`config.mk`:
```
export PLATFORM = ihp-sg13g2
export DESIGN_NAME = inst_mem_fetch_flat
export DESIGN_NICKNAME = d
export VERILOG_FILES = /design/src/rtl/inst_mem_fetch_pkg.sv /design/src/rtl/inst_mem_fetch_if.sv /design/src/rtl/inst_mem_fetch_array.sv /design/src/rtl/inst_mem_fetch.sv /design/src/flat_wrapper.sv
export SDC_FILE = /design/constraint.sdc
export NUM_CORES = 2
export LEC_CHECK = 0
export BUFFER_PORTS_ARGS = -buffer_cell sg13g2_buf_4
export CORE_MARGIN = 18
export CORE_UTILIZATION = 45
export DETAILED_ROUTE_END_ITERATION = 12
export SETUP_SLACK_MARGIN = 0.4
export SLEW_MARGIN = 5
export SYNTH_ARGS = -nofsm -noshare
export SYNTH_HDL_FRONTEND = slang
export SYNTH_SLANG_ARGS = --single-unit
```
`constraint.sdc`:
```
create_clock -name clk -period 3.4 [get_ports clk]
set_input_delay 0.34 -clock clk [delete_from_list [all_inputs] [get_ports clk]]
set_output_delay 0.34 -clock clk [all_outputs]
set_load 0.02 [all_outputs]
```
`src/rtl/inst_mem_fetch_pkg.sv`:
```
`default_nettype none
// ============================================================================
//  Module      : inst_mem_fetch_pkg
//  Description : Shared constants, fault-reason encoding and address helpers
//                for the clocked instruction memory fetch unit.
//  Revision    : 1.0 - initial release
// ============================================================================
package inst_mem_fetch_pkg;

  // Word returned on any faulting fetch: MOV r0,r0
  localparam logic [31:0] NOP_INST = 32'hE1A00000;

  // Why a fetch or load address was rejected
  typedef enum logic [1:0] {
    FAULT_NONE  = 2'd0,
    FAULT_ALIGN = 2'd1,
    FAULT_RANGE = 2'd2
  } fault_e;

  // Byte address to word index; callers zero-extend to 64 bits so the
  // range compare never truncates the upper address bits.
  function automatic logic [63:0] word_index(input logic [63:0] addr);
    return addr >> 2;
  endfunction

  // Alignment is checked first so a misaligned out-of-range address
  // reports the alignment problem.
  function automatic fault_e fault_classify(input logic [63:0] addr,
                                            input logic [63:0] depth);
    if (addr[1:0] != 2'b00) begin
      return FAULT_ALIGN;
    end
    if (word_index(addr) >= depth) begin
      return FAULT_RANGE;
    end
    return FAULT_NONE;
  endfunction

endpackage
`default_nettype wire

```
`src/rtl/inst_mem_fetch_if.sv`:
```
`default_nettype none
// ============================================================================
//  Module      : inst_mem_fetch_if
//  Description : Load port, fetch handshake and result bus between the IF
//                stage (master) and the instruction memory (slave).
//  Revision    : 1.0 - initial release
// ============================================================================
interface inst_mem_fetch_if #(
  parameter int DATA_W = 32,
  parameter int ADDR_W = 32
) ();

  logic              load_en;
  logic [ADDR_W-1:0] load_addr;
  logic [DATA_W-1:0] load_data;
  logic              fetch_req;
  logic [ADDR_W-1:0] fetch_pc;
  logic              fetch_ready;
  logic              flush;
  logic              stall;
  logic              inst_valid;
  logic [DATA_W-1:0] inst;
  logic [ADDR_W-1:0] inst_pc;
  logic              addr_fault;

  modport master (
    output load_en, load_addr, load_data,
    output fetch_req, fetch_pc, flush, stall,
    input  fetch_ready, inst_valid, inst, inst_pc, addr_fault
  );

  modport slave (
    input  load_en, load_addr, load_data,
    input  fetch_req, fetch_pc, flush, stall,
    output fetch_ready, inst_valid, inst, inst_pc, addr_fault
  );

endinterface
`default_nettype wire

```
`src/rtl/inst_mem_fetch_array.sv`:
```
`default_nettype none
// ============================================================================
//  Module      : inst_mem_array
//  Description : DEPTH x DATA_W program store, synchronous write and
//                combinational read, no reset so contents survive rst_n.
//  Revision    : 1.0 - initial release
// ============================================================================
module inst_mem_array #(
  parameter int DATA_W = 32,
  parameter int DEPTH  = 64,
  parameter int IDX_W  = 6
) (
  input  logic              clk,
  input  logic              we,
  input  logic [IDX_W-1:0]  waddr,
  input  logic [DATA_W-1:0] wdata,
  input  logic [IDX_W-1:0]  raddr,
  output logic [DATA_W-1:0] rdata
);

  localparam logic [IDX_W:0] c_depth_ext = (IDX_W + 1)'(DEPTH);

  logic [DATA_W-1:0] mem [DEPTH];

  // Program write; the caller only asserts we for in-range word indices
  always_ff @(posedge clk) begin
    if (we) begin
      mem[waddr] <= wdata;
    end
  end

  // Unsized index space beyond DEPTH (non power-of-two) reads as zero
  assign rdata = ({1'b0, raddr} < c_depth_ext) ? mem[raddr] : '0;

endmodule
`default_nettype wire

```
`src/rtl/inst_mem_fetch.sv`:
```
`default_nettype none
// ============================================================================
//  Module      : inst_mem_fetch
//  Description : Clocked, run-time loadable instruction memory with a
//                req/ready -> valid/stall fetch handshake, 1- or 2-cycle read
//                latency, branch flush and address-fault reporting.
//  Revision    : 1.0 - initial release
// ============================================================================
module inst_mem_fetch #(
  parameter int                DATA_W   = 32,
  parameter int                DEPTH    = 64,
  parameter int                ADDR_W   = 32,
  parameter int                READ_LAT = 1,
  parameter logic [DATA_W-1:0] NOP_INST = DATA_W'(inst_mem_fetch_pkg::NOP_INST)
) (
  input  logic               clk,
  input  logic               rst_n,
  inst_mem_fetch_if.slave    bus
);

  import inst_mem_fetch_pkg::*;

  localparam int IDX_W = (DEPTH > 1) ? $clog2(DEPTH) : 1;

  // --------------------------------------------------------------------------
  // Elaboration-time parameter checks
  // --------------------------------------------------------------------------
  if ((ADDR_W < IDX_W + 2) || (ADDR_W > 64)) begin : g_bad_addr_w
    $error("inst_mem_fetch: ADDR_W too small for DEPTH or wider than 64");
  end

  // --------------------------------------------------------------------------
  // Address decode and handshake
  // --------------------------------------------------------------------------
  fault_e            w_fetch_reason;
  fault_e            w_load_reason;
  logic              w_fetch_fault;
  logic              w_ready;
  logic              w_accept;
  logic              w_we;
  logic [DATA_W-1:0] w_rdata;
  logic [DATA_W-1:0] w_read_word;

  assign w_fetch_reason = fault_classify(64'(bus.fetch_pc), 64'(DEPTH));
  assign w_load_reason  = fault_classify(64'(bus.load_addr), 64'(DEPTH));
  assign w_fetch_fault  = (w_fetch_reason != FAULT_NONE);

  // A load owns the cycle; the pipeline still drains but takes nothing new
  assign w_ready  = !bus.load_en && !bus.stall;
  assign w_accept = bus.fetch_req && w_ready;

  // Faulting load addresses are dropped rather than aliased onto a word
  assign w_we = bus.load_en && (w_load_reason == FAULT_NONE);

  // Fault substitution happens at read time so both latencies share it
  assign w_read_word = w_fetch_fault ? NOP_INST : w_rdata;

  assign bus.fetch_ready = w_ready;

  inst_mem_array #(
    .DATA_W (DATA_W),
    .DEPTH  (DEPTH),
    .IDX_W  (IDX_W)
  ) u_array (
    .clk   (clk),
    .we    (w_we),
    .waddr (bus.load_addr[IDX_W+1:2]),
    .wdata (bus.load_data),
    .raddr (bus.fetch_pc[IDX_W+1:2]),
    .rdata (w_rdata)
  );

  // --------------------------------------------------------------------------
  // Output stage registers (driven from exactly one latency branch)
  // --------------------------------------------------------------------------
  logic              r_out_valid;
  logic              r_out_fault;
  logic [ADDR_W-1:0] r_out_pc;
  logic [DATA_W-1:0] r_out_inst;

  assign bus.inst_valid = r_out_valid;
  assign bus.addr_fault = r_out_fault;
  assign bus.inst_pc    = r_out_pc;
  assign bus.inst       = r_out_inst;

  if (READ_LAT == 1) begin : g_lat1

    // Single stage: accepted request lands directly in the output registers.
    // Flush overrides stall; an accept (only possible when not stalled) is
    // the branch target and survives the flush.
    always_ff @(posedge clk or negedge rst_n) begin
      if (!rst_n) begin
        r_out_valid <= 1'b0;
        r_out_fault <= 1'b0;
        r_out_pc    <= '0;
        r_out_inst  <= '0;
      end else if (bus.flush || !bus.stall) begin
        r_out_valid <= w_accept;
        if (w_accept) begin
          r_out_fault <= w_fetch_fault;
          r_out_pc    <= bus.fetch_pc;
          r_out_inst  <= w_read_word;
        end
      end
    end

  end else if (READ_LAT == 2) begin : g_lat2

    logic              r_s1_valid;
    logic              r_s1_fault;
    logic [ADDR_W-1:0] r_s1_pc;
    logic [DATA_W-1:0] r_s1_inst;

    // Two stages: stage 1 captures pc, fault and the array read, stage 2 is
    // the output. Stall freezes both; flush empties both and lets only the
    // same-edge accept into stage 1.
    always_ff @(posedge clk or negedge rst_n) begin
      if (!rst_n) begin
        r_s1_valid  <= 1'b0;
        r_s1_fault  <= 1'b0;
        r_s1_pc     <= '0;
        r_s1_inst   <= '0;
        r_out_valid <= 1'b0;
        r_out_fault <= 1'b0;
        r_out_pc    <= '0;
        r_out_inst  <= '0;
      end else if (bus.flush || !bus.stall) begin
        r_s1_valid <= w_accept;
        if (w_accept) begin
          r_s1_fault <= w_fetch_fault;
          r_s1_pc    <= bus.fetch_pc;
          r_s1_inst  <= w_read_word;
        end
        if (bus.flush) begin
          r_out_valid <= 1'b0;
        end else begin
          r_out_valid <= r_s1_valid;
          if (r_s1_valid) begin
            r_out_fault <= r_s1_fault;
            r_out_pc    <= r_s1_pc;
            r_out_inst  <= r_s1_inst;
          end
        end
      end
    end

  end else begin : g_bad_lat
    $error("inst_mem_fetch: READ_LAT must be 1 or 2");
  end

endmodule
`default_nettype wire

```
`src/flat_wrapper.sv`:
```
// flat-port wrapper written by rule: the top's interface ports become plain ports
module inst_mem_fetch_flat import inst_mem_fetch_pkg::*;
#(
  parameter int                DATA_W   = 32,
  parameter int                DEPTH    = 64,
  parameter int                ADDR_W   = 32,
  parameter int                READ_LAT = 1,
  parameter logic [DATA_W-1:0] NOP_INST = DATA_W'(inst_mem_fetch_pkg::NOP_INST)
)
  (clk, rst_n, bus_load_en, bus_load_addr, bus_load_data, bus_fetch_req, bus_fetch_pc, bus_flush, bus_stall, bus_fetch_ready, bus_inst_valid, bus_inst, bus_inst_pc, bus_addr_fault);
  inst_mem_fetch_if #(.DATA_W(DATA_W), .ADDR_W(ADDR_W)) bus_i ();
  input  logic clk;
  input  logic rst_n;
  input wire logic [$bits(bus_i.load_en)-1:0] bus_load_en;
  input wire logic [$bits(bus_i.load_addr)-1:0] bus_load_addr;
  input wire logic [$bits(bus_i.load_data)-1:0] bus_load_data;
  input wire logic [$bits(bus_i.fetch_req)-1:0] bus_fetch_req;
  input wire logic [$bits(bus_i.fetch_pc)-1:0] bus_fetch_pc;
  input wire logic [$bits(bus_i.flush)-1:0] bus_flush;
  input wire logic [$bits(bus_i.stall)-1:0] bus_stall;
  output wire logic [$bits(bus_i.fetch_ready)-1:0] bus_fetch_ready;
  output wire logic [$bits(bus_i.inst_valid)-1:0] bus_inst_valid;
  output wire logic [$bits(bus_i.inst)-1:0] bus_inst;
  output wire logic [$bits(bus_i.inst_pc)-1:0] bus_inst_pc;
  output wire logic [$bits(bus_i.addr_fault)-1:0] bus_addr_fault;
  assign bus_i.load_en = bus_load_en;
  assign bus_i.load_addr = bus_load_addr;
  assign bus_i.load_data = bus_load_data;
  assign bus_i.fetch_req = bus_fetch_req;
  assign bus_i.fetch_pc = bus_fetch_pc;
  assign bus_i.flush = bus_flush;
  assign bus_i.stall = bus_stall;
  assign bus_fetch_ready = bus_i.fetch_ready;
  assign bus_inst_valid = bus_i.inst_valid;
  assign bus_inst = bus_i.inst;
  assign bus_inst_pc = bus_i.inst_pc;
  assign bus_addr_fault = bus_i.addr_fault;
  inst_mem_fetch #(.DATA_W(DATA_W), .DEPTH(DEPTH), .ADDR_W(ADDR_W), .READ_LAT(READ_LAT), .NOP_INST(NOP_INST)) u_core (.clk(clk), .rst_n(rst_n), .bus(bus_i));
endmodule
```
`ihp-sg13g2_excerpts/config.mk`:
```
# Some lines of ihp-sg13g2/config.mk
# A value set with ?= is a default, which the design's own settings replace.
export DONT_USE_CELLS += \
sg13g2_lgcp_1 \
sg13g2_sighold \
sg13g2_slgcp_1 \
sg13g2_dfrbp_2
export MIN_ROUTING_LAYER    ?= Metal2
export MAX_ROUTING_LAYER    ?= Metal5
```
`ihp-sg13g2_excerpts/tech.lef`:
```
# Some lines of ihp-sg13g2/lef/sg13g2_tech.lef
LAYER Metal1
  TYPE ROUTING ;
  DIRECTION HORIZONTAL ;
  PITCH 0.42 ;
  WIDTH 0.16 ;
END Metal1
LAYER Metal2
  TYPE ROUTING ;
  DIRECTION VERTICAL ;
  PITCH 0.48 ;
  WIDTH 0.20 ;
END Metal2
LAYER Metal3
  TYPE ROUTING ;
  DIRECTION HORIZONTAL ;
  PITCH 0.42 ;
  WIDTH 0.20 ;
END Metal3
LAYER Metal4
  TYPE ROUTING ;
  DIRECTION VERTICAL ;
  PITCH 0.48 ;
  WIDTH 0.20 ;
END Metal4
LAYER Metal5
  TYPE ROUTING ;
  DIRECTION HORIZONTAL ;
  PITCH 0.42 ;
  WIDTH 0.20 ;
END Metal5
# Some lines of ihp-sg13g2/lef/sg13g2_stdcell.lef
SITE CoreSite
  CLASS CORE ;
  SIZE 0.48 BY 3.78 ;
END CoreSite
```
`ihp-sg13g2_excerpts/setRC.tcl`:
```
# Some lines of ihp-sg13g2/setRC.tcl
# kohm/um and pF/um, for estimates until the routed wires are extracted.
set_layer_rc -layer Metal2 -resistance 2.53519E-03 -capacitance 1.69121E-04
set_layer_rc -layer Metal3 -resistance 1.54329E-03 -capacitance 1.82832E-04
set_layer_rc -layer Metal4 -resistance 6.31424E-04 -capacitance 1.66454E-04
set_layer_rc -layer Metal5 -resistance 6.84051E-04 -capacitance 8.57431E-05
set_wire_rc -signal -resistance 2.07259E-03 -capacitance 1.73072E-04
set_wire_rc -clock -resistance 2.48603E-03 -capacitance 1.44812E-04
```
`ihp-sg13g2_excerpts/cells.lib`:
```
/* Parts of the Liberty data used for synthesis and timing (excerpt, values as in the source). It
   holds, for a selection of cell families, the type with the most instances after synthesis. Some
   cells of the worst setup path after synthesis are included. Some of that path's arcs have their
   delay table, in full. Where several tables fit an arc's edges, the slowest sets its delay; tables
   that set no delay on this path are left out. The other tables are samples, cut to their first
   index points. Everything else is left out. */
/* ihp-sg13g2/lib/sg13g2_stdcell_typ_1p20V_25C.lib */
library (sg13g2_stdcell_typ_1p20V_25C) {
  delay_model : table_lookup;
  capacitive_load_unit (1,pf);
  leakage_power_unit : "1pW";
  time_unit : "1ns";
  voltage_unit : "1V";
  nom_temperature : 25;
  nom_voltage : 1.2;
  operating_conditions (sg13g2_stdcell_typ_1p20V_25C) {
    process : 1;
    temperature : 25;
    voltage : 1.2;
  }
  lu_table_template (TIMING_DELAY_7x7ds1) {
    variable_1 : input_net_transition;
    variable_2 : total_output_net_capacitance;
  }
  power_lut_template (passive_POWER_7x1ds1) {
    variable_1 : input_transition_time;
  }
  cell (sg13g2_buf_1) {
    area : 7.2576;
    cell_leakage_power : 110.317;
    pin (X) {
      direction : "output";
      function : "A";
    }
    pin (A) {
      direction : "input";
      capacitance : 0.00226339;
      rise_capacitance : 0.00229273;
      fall_capacitance : 0.00223405;
    }
  }
  cell (sg13g2_dfrbpq_1) {
    area : 48.9888;
    cell_leakage_power : 510.516;
    pin (Q) {
      direction : "output";
      function : "IQ";
    }
    pin (CLK) {
      direction : "input";
      capacitance : 0.00276968;
      rise_capacitance : 0.00296935;
      fall_capacitance : 0.00253673;
      internal_power () {
        rise_power (passive_POWER_7x1ds1) {
          index_1 ("0.0186, 0.0966, 0.174");
          values ( \
            "0.0110468, 0.0106605, 0.0106869" \
          );
        }
      }
    }
    pin (D) {
      direction : "input";
      capacitance : 0.00141962;
      rise_capacitance : 0.00140953;
      fall_capacitance : 0.00142972;
    }
    pin (RESET_B) {
      direction : "input";
      capacitance : 0.00508666;
      rise_capacitance : 0.00509659;
      fall_capacitance : 0.00507838;
    }
    ff (IQ,IQN) {
      clear : "RESET_B'";
      clocked_on : "CLK";
      next_state : "D";
    }
  }
  cell (sg13g2_mux2_1) {
    area : 18.144;
    cell_leakage_power : 246.339;
    pin (X) {
      direction : "output";
      function : "(!S*A0)+(S*A1)";
      timing () {
        related_pin : "S";
        timing_sense : negative_unate;
        timing_type : combinational;
        when : "(A0 * !A1)";
        cell_rise (TIMING_DELAY_7x7ds1) {
          index_1 ("0.0186, 0.0966, 0.174, 0.3294, 0.6408, 1.263, 2.5074");
          index_2 ("0.001, 0.0234, 0.039, 0.0648, 0.108, 0.18, 0.3");
          values ( \
            "0.115562, 0.184804, 0.228487, 0.300162, 0.420002, 0.619189, 0.950864", \
            "0.148863, 0.218209, 0.261906, 0.333675, 0.453421, 0.652689, 0.984593", \
            "0.169573, 0.238893, 0.282511, 0.354227, 0.473924, 0.673092, 1.00505", \
            "0.198968, 0.268352, 0.312032, 0.383808, 0.503451, 0.702602, 1.03451", \
            "0.239616, 0.309238, 0.352924, 0.424786, 0.544443, 0.743686, 1.07545", \
            "0.291374, 0.361519, 0.405289, 0.477068, 0.596893, 0.796155, 1.12786", \
            "0.354329, 0.426147, 0.46997, 0.541779, 0.661602, 0.861093, 1.19323" \
          );
        }
      }
    }
    pin (A0) {
      direction : "input";
      capacitance : 0.00278055;
      rise_capacitance : 0.00282301;
      fall_capacitance : 0.00273808;
    }
    pin (A1) {
      direction : "input";
      capacitance : 0.00288461;
      rise_capacitance : 0.0029269;
      fall_capacitance : 0.00284232;
    }
    pin (S) {
      direction : "input";
      capacitance : 0.00505031;
      rise_capacitance : 0.00509659;
      fall_capacitance : 0.00500403;
    }
  }
  cell (sg13g2_nand2_2) {
    area : 10.8864;
    pin (Y) {
      direction : "output";
      function : "!(A*B)";
      timing () {
        related_pin : "B";
        timing_sense : negative_unate;
        timing_type : combinational;
        cell_fall (TIMING_DELAY_7x7ds1) {
          index_1 ("0.0186, 0.0966, 0.174, 0.3294, 0.6408, 1.263, 2.5074");
          index_2 ("0.001, 0.0468, 0.078, 0.1296, 0.216, 0.36, 0.6");
          values ( \
            "0.0335398, 0.133185, 0.199677, 0.309473, 0.493418, 0.799786, 1.31017", \
            "0.0573555, 0.170153, 0.237361, 0.347459, 0.53152, 0.838136, 1.34871", \
            "0.0707263, 0.201703, 0.271956, 0.383336, 0.567648, 0.874229, 1.38559", \
            "0.0874377, 0.253501, 0.332187, 0.450887, 0.638709, 0.946017, 1.45676", \
            "0.109149, 0.33448, 0.431088, 0.567201, 0.771483, 1.08904, 1.60204", \
            "0.141235, 0.454795, 0.580609, 0.752435, 0.993675, 1.34648, 1.8855", \
            "0.190172, 0.620193, 0.797667, 1.02807, 1.33693, 1.76615, 2.37824" \
          );
        }
      }
    }
    pin (A) {
      direction : "input";
      capacitance : 0.00559162;
      rise_capacitance : 0.00568422;
      fall_capacitance : 0.00549903;
    }
    pin (B) {
      direction : "input";
      capacitance : 0.00571313;
      rise_capacitance : 0.00595231;
      fall_capacitance : 0.00547395;
    }
  }
  cell (sg13g2_nor3_2) {
    area : 16.3296;
    pin (Y) {
      direction : "output";
      function : "!(A+B+C)";
      timing () {
        related_pin : "B";
        timing_sense : negative_unate;
        timing_type : combinational;
        cell_rise (TIMING_DELAY_7x7ds1) {
          index_1 ("0.0186, 0.0966, 0.174, 0.3294, 0.6408, 1.263, 2.5074");
          index_2 ("0.001, 0.0468, 0.078, 0.1296, 0.216, 0.36, 0.6");
          values ( \
            "0.0646975, 0.269395, 0.406645, 0.633352, 1.01275, 1.64505, 2.69874", \
            "0.0892436, 0.298488, 0.43628, 0.663492, 1.04352, 1.67575, 2.72967", \
            "0.103805, 0.324675, 0.46273, 0.689967, 1.07028, 1.70316, 2.75697", \
            "0.121817, 0.374676, 0.516109, 0.744561, 1.12484, 1.75806, 2.81241", \
            "0.144463, 0.459076, 0.61494, 0.853322, 1.23753, 1.87139, 2.92623", \
            "0.178861, 0.584793, 0.771326, 1.04058, 1.44919, 2.09473, 3.1501", \
            "0.233236, 0.762208, 1.00207, 1.33103, 1.8054, 2.50736, 3.5984" \
          );
        }
      }
    }
    pin (A) {
      direction : "input";
      capacitance : 0.00575969;
      rise_capacitance : 0.00569391;
      fall_capacitance : 0.00582547;
    }
    pin (B) {
      direction : "input";
      capacitance : 0.0057518;
      rise_capacitance : 0.00575015;
      fall_capacitance : 0.00575344;
    }
    pin (C) {
      direction : "input";
      capacitance : 0.00557185;
      rise_capacitance : 0.00574315;
      fall_capacitance : 0.00540054;
    }
  }
}
```
---- Word-level counts from Yosys, hierarchy flattened ----
Memory sizes are Yosys's and may differ from the RTL's.
Index checks and enable logic that the tools add are counted.
storage, ports and cells
  memory bits (read-only) ................. 0
  flip-flop bits (word level) ............. 66
  RAM bits ................................ 2048
  bits of input ports ..................... 102
  memories ................................ 1
  logic and storage cells ................. 35
  latch bits .............................. 0
  output and inout port bits .............. 67
memory list
  name                depth  bits a word  read ports  clocked after memory_dff  wr ports  RTL line                    RTL
  u_core.u_array.mem  64     32           1           0                         1         inst_mem_fetch_array.sv:23  logic [DATA_W-1:0] mem [DEPTH];
cells by class
  divide/modulo/power cells ............... 0
  add/subtract/negate cells ............... 0
  multipliers ............................. 0
  bitwise logic cells ..................... 0
  shift-type cells ........................ 0
  equality and inequality tests ........... 0
  $lt $le $gt $ge ......................... 2
  reduce and logical (&&, ||, !) cells .... 11
  mux-type cells .......................... 17
operators by type and width
  operator             number
  $ge 30x7->1 const B  2
  $mux 32              1
  $mux 2               8
  $mux 1               8
  $reduce_bool 2->1    3
  $logic_and 1x1->1    3
  $logic_not 1->1      2
  $logic_not 2->1      1
  $reduce_and 2->1     1
  $logic_or 1x1->1     1

---- Depth between registers and ports, before layout ----
  depth after elaboration ................. 9
  gate-level depth with buffers ........... 10
  gate-level depth less buffers ........... 6

---- Cells and area by module ----
Synthesis repeated with hierarchy kept, for this count alone.
second synthesis, totals
  cell total of the unflattened synthesis .. 6074
  area, all modules ....................... 179114.9 µm²
by module, submodules not included
  module          instances  area each (µm²)  sequential area each (µm²)  cells an instance
  inst_mem_array  1          174170.9         100329.1                    5869
  inst_mem_fetch  1          4944.0           3233.3                      205

---- Worst setup path after synthesis ----
OpenSTA, ideal clock, no wires.
  kind .................................... input port to flip-flop
  start point ............................. input bus_load_addr[31]
  end point ............................... memory u_core.u_array.mem[11][4]
  path slack .............................. 1.805 ns
  required time ........................... 3.282 ns
  buffers on the path ..................... 4
  stages on the path ...................... 10
  setup time .............................. 0.118 ns
  arrival ................................. 1.477 ns
  path through ............................ nor4_2 nand4_1 nor3_2 buf_8 and4_1 buf_8 nand2_2 buf_8 buf_16 mux2_1
on the way
  word-level cells in the longest chain between the ends .. 9
  elaborated cells on any way between the ends .. 10
  classes of those cells .................. order compare: 1; mux: 7; reduce/logical: 2
ends and longest elaborated chain
  what                              RTL line                    RTL
  from (decl)                       flat_wrapper.sv:15          input wire logic [$bits(bus_i.load_addr)-1:0] bus_load_addr;
  $ge 30x7->1 (*)                   inst_mem_fetch_pkg.sv:33    if (word_index(addr) >= depth) begin
  $mux 1 (2 in a row)               inst_mem_fetch_pkg.sv:33
  $mux 2 (*)                        inst_mem_fetch_pkg.sv:36    return FAULT_NONE;
  $mux 2 (*)                        inst_mem_fetch_pkg.sv:33
  $logic_not 2->1 (*)               inst_mem_fetch.sv:53        assign w_we = bus.load_en && (w_load_reason == FAULT_NONE);
  $logic_and 1x1->1 (*)             inst_mem_fetch.sv:53
  $mux 1 (*)                        inst_mem_fetch_array.sv:27  if (we) begin
  $mux 1 (not written as such) (*)  inst_mem_fetch_array.sv:28  mem[waddr] <= wdata;
  to (decl)                         inst_mem_fetch_array.sv:23
Mark *: on every way between the ends. The rest lies on a longest branch, timed or not. The select of a mux whose other input is x is not followed.

---- Worst setup path in the final report ----
  start point ............................. input bus_fetch_pc[21]
  end point ............................... register u_core.r_out_inst[31], in the netlist u_core.bus.inst[31]
on the way
  word-level cells in the longest chain between the ends .. 7
  elaborated cells on any way between the ends .. 8
  classes of those cells .................. order compare: 1; mux: 6; reduce/logical: 1
ends and longest elaborated chain
  what                   RTL line                  RTL
  from (decl)            flat_wrapper.sv:18        input wire logic [$bits(bus_i.fetch_pc)-1:0] bus_fetch_pc;
  $ge 30x7->1 (*)        inst_mem_fetch_pkg.sv:33
  $mux 1 (2 in a row)    inst_mem_fetch_pkg.sv:33
  $mux 2 (*)             inst_mem_fetch_pkg.sv:36
  $mux 2 (*)             inst_mem_fetch_pkg.sv:33
  $reduce_bool 2->1 (*)  inst_mem_fetch.sv:46      assign w_fetch_fault = (w_fetch_reason != FAULT_NONE);
  $mux 32 (*)            inst_mem_fetch.sv:56      assign w_read_word = w_fetch_fault ? NOP_INST : w_rdata;
  to (signal assigned)   inst_mem_fetch.sv:102     r_out_inst <= w_read_word;
  to (decl)              inst_mem_fetch.sv:79      logic [DATA_W-1:0] r_out_inst;
Marked as above.
A chain may end at the register's enable or synchronous reset.

---- The excerpt's cells in the synthesized netlist ----
instances and area
  cell                           number  total area (µm²)
  mux2_1                         2165    39281.8
  dfrbpq_1                       2114    103562.3
  buf_1                          294     2133.7
  nand2_2                        32      348.4
  nor3_2                         2       32.7
  types not in the excerpt (29)  1875    37009.5
  all cells                      6482    182368.4

---- Cell delays on the worst setup path before layout ----
OpenSTA, ideal clock, no wires.
launch
  kind .................................... input port to flip-flop
  arrival at the input port ............... 0.3400 ns
arcs
  cell     timing arc  transitions   input transition (ns)  fanout  load capacitance (pF)  arc delay (ns)  arrival at the output (ns)
  nor4_2   A to Y      fall to rise  0.0000                 1       0.0031                 0.1179          0.4579
  nand4_1  D to Y      rise to fall  0.0886                 1       0.0058                 0.1445          0.6024
  nor3_2   B to Y      fall to rise  0.1030                 2       0.0113                 0.1375          0.7399
  buf_8    A to X      rise to rise  0.1143                 10      0.0399                 0.1148          0.8548
  and4_1   D to X      rise to rise  0.0372                 1       0.0087                 0.1749          1.0296
  buf_8    A to X      rise to rise  0.0607                 8       0.0460                 0.0941          1.1237
  nand2_2  B to Y      rise to fall  0.0378                 1       0.0084                 0.0561          1.1798
  buf_8    A to X      fall to fall  0.0435                 5       0.0603                 0.0959          1.2757
  buf_16   A to X      fall to fall  0.0385                 10      0.0500                 0.0814          1.3570
  mux2_1   S to X      fall to rise  0.0259                 1       0.0014                 0.1200          1.4770
end of the path
  arrival ................................. 1.4770 ns
  required time ........................... 3.2822 ns
  path slack .............................. 1.8052 ns

==> impl_metrics.csv <==
group,metric,value,unit
run_status,status,"finished with violations",
run_status,failed_checks,"fanout limit",
clock_tree,cts_resized,0,
floorplan,dieHeight,673,um
clock_tree,cts.sinks,2114,
critical_path,critical_path.top_delay_family,"simple AND/OR/NAND/NOR gates",
power,max-vdd-ir-drop,4.29,mV
power,netSwitchingFraction,15.6,%
synthesis,syn-cell-area,182000,um2
clock_tree,hold_buffers,46,
clock_tree,cts_tree,"done",
timing,fin_crit_sh,75.6,%
clock_tree,htree_levels,6,
drt,drt-metal2-wl,214000,um
placement,io_buffers,168,
floorplan,io-pin-count,169,
critical_path,worstSetupStartpointType,"primary input",
job,max_cap_viol_count,0,
final_layout,final_common_cell,"mux2_1",
timing,finalClockSkew,0.0146,ns
synthesis,yosysTopAreaCell,"dfrbpq_1",
critical_path,max_stage_delay,0.39,ns
final_layout,nets,9439,
floorplan,fp-row-count,168,
final_layout,drive_above_1_share,8.01,%
clock_tree,cts_buffer_depth,4,
final_layout,stdcell_area,213000,um2
critical_path,path_max_fanout,8,
critical_path,cp.required,3.71,ns
drt,dr.pass1.iters,5,
clock_tree,clock_latency,0.46,ns
synthesis,synth_seq_cells,2114,
timing,whs,0.153,ns
synthesis,synthTopCellsByArea,"dfrbpq_1 57%, mux2_1 22%, mux4_1 10%",
clock_tree,numCtsBuffers,346,
power,p_per_area,282,nW/um2
critical_path,r2r_slack,1.80,ns
global_route,antenna_found_initial,8,
power,internal_power,50.7,mW
synthesis,synth_top_area_share,56.8,%
drt,drt_wl_total,421000,um
power,p_seq_share,56.2,%
critical_path,timing.critical_path.buf_inv,4,
drt,post_drt_wl_per_cell,44.9,um
global_route,grt_max_degree,17,
synthesis,postSynthAreaPerCell,28.1,um2
synthesis,synth_warnings,1,
critical_path,endpoint_kind,"register",
final_layout,syn_to_final_growth,16.9,%
min_path,hp-class,"primary input to register",
global_route,grt_pass1_vias,63697,
floorplan,die_area,452000,um2
drt,via_per_inst,6.36,
clock_tree,postCtsSetupRepairBufs,0,
timing,tns,0,ns
critical_path,cp_slowest_cell,"nor4_2",
timing,slew-limit-headroom,61.5,%
floorplan,nWellTaps,0,
power,p_leak,13500,nW
floorplan,coreArea,404000,um2
critical_path,worst_path_most_repeated_cell,"buf_1",
timing,tightest_slew,0.966,ns
timing,slew_violations,0,
final_layout,mostFrequentLayoutCells,"2165 x mux2_1, 2114 x dfrbpq_1, 2048 x tiehi, 850 x buf_1, 489 x mux4_1",
drt,wl_metal3,197000,um
synthesis,synth_seq_area_share,56.8,%
placement,dp_hpwl,320000,um
timing,drv_fanout,2,
timing,period_needed,2.57,ns
critical_path,critPathKind,"primary input to register",
drt,post-route-drc-count,0,
global_route,overflow,0,
placement,dpl_cell_area,195000,um2
floorplan,die_width,673,um
power,p_comb_share,3.8,%
clock_tree,root_buffer,"buf_16",
drt,first_iter_violations,3243,
timing,finalSetupViolations,0,
power,power.share.clock,39.9,%
drt,wl_metal4,9250,um
synthesis,synth_cell_types,34,
clock_tree,clkTransAtPathRegs,0.02,ns
timing,hold_viol,0,
critical_path,cp_cell_sequence,"dlygate4sd3_1, buf_4, nor4_1, nand4_1, nor4_2, buf_1, buf_1, nand3_1, a221oi_1, a22oi_1",
timing,fmax,389,MHz
floorplan,start_util,45.2,%
drt,via_count,59569,
timing,rsz0062_at_grt,"no",
critical_path,arrival,2.88,ns
synthesis,synth-main-ff-cell,"dfrbpq_1",
drt,ant_nets,0,
synthesis,postSynthCellCount,6482,
global_route,grt_pass1_wl,588000,um
power,switching_power,9.37,mW
placement,gp_congestion,0.476,
global_route,track_usage,11.6,%
==> layout make-up <==
class	instances	area, um2
fillers	20385	191000
flip-flops and latches	2114	104000
multi-input cells	3566	66400
clock buffers	374	17000
tie cells	2048	14900
repair buffers	1234	11200
inverters	27	151
diodes	2	10.9
==> final timing paths <==
check | from | to | cells past startpoint
min in group asynchronous | rst_n | u_core.bus.inst_pc[10] | 2
worst max register to register | u_core.u_array.mem[63][27] | u_core.bus.inst[27] | 6
worst min register to register | u_core.bus.inst_pc[3] | u_core.bus.inst_pc[3] | 2
max in group asynchronous | rst_n | u_core.bus.inst_pc[1] | 4
worst min-delay path | bus_load_data[31] | u_core.u_array.mem[24][31] | 2
worst max-delay path | bus_fetch_pc[21] | u_core.bus.inst[31] | 10
==> metrics by stage <==
step	std cells	total power [mW]	worst slack, ns	utilization, %
detailed placement	8943	36.3	0.528	48.4
global placement	8943	36.3	0.537	48.4
finish	9365	60.1	0.831	52.8
floorplan	8529	35.6	1.81	-
CTS	9363	60.0	1.01	52.8
global route	9363	61.1	0.868	52.8
==> per-layer routing <==
layer | part of all wire, % | vias to the layer above | GRT usage (%)
Metal1 | - | 29635 | -
Metal5 | 0.20 | - | 0.0747
Metal2 | 51 | 28845 | 27.1
Metal4 | 2.2 | 29 | 0.213
Metal3 | 47 | 1060 | 19.8
==> kinds of logic (layout without fill, tap and decap cells) <==
group | count (synthesis) | after routing | synth area share, %
other | 1 | 2050 | 0.00398
and+or+nand+nor | 630 | 630 | 3.07
buffers and inverters | 801 | 1635 | 6.79
AOI/OAI and AO/OA | 282 | 282 | 1.59
DFF | 2114 | 2114 | 56.8
muxes | 2654 | 2654 | 31.8
==> cell usage after synthesis, types with 28 or more instances <==
cell	n
nor2_1	62
nand2b_1	83
a221oi_1	37
buf_8	81
and2_1	29
a21oi_1	50
buf_4	198
nand2_1	164
nand4_1	40
nand2_2	32
mux2_1	2165
o21ai_1	122
nand3_1	98
nor3_1	39
nor2b_1	28
buf_16	96
a22oi_1	64
buf_1	294
buf_2	105
mux4_1	489
dfrbpq_1	2114
==> state kept, by name, indices dropped and copies added (netlist names) <==
name                   flops
u_core.bus.addr_fault      1
u_core.bus.inst           32
u_core.bus.inst_pc        32
u_core.bus.inst_valid      1
u_core.u_array.mem      2048
==> power groups by stage <==
stage | sequential [mW] | combinational, mW | clock [mW]
2_1_floorplan | 34.1 | 1.48 | 0
3_3_place_gp | 34.1 | 2.21 | 0
3_5_place_dp | 34.1 | 2.21 | 0
4_1_cts | 33.8 | 2.25 | 24.0
5_1_grt | 33.8 | 2.45 | 24.9
6_report | 33.8 | 2.30 | 24.0
Power figures use the tool's default switching activity.
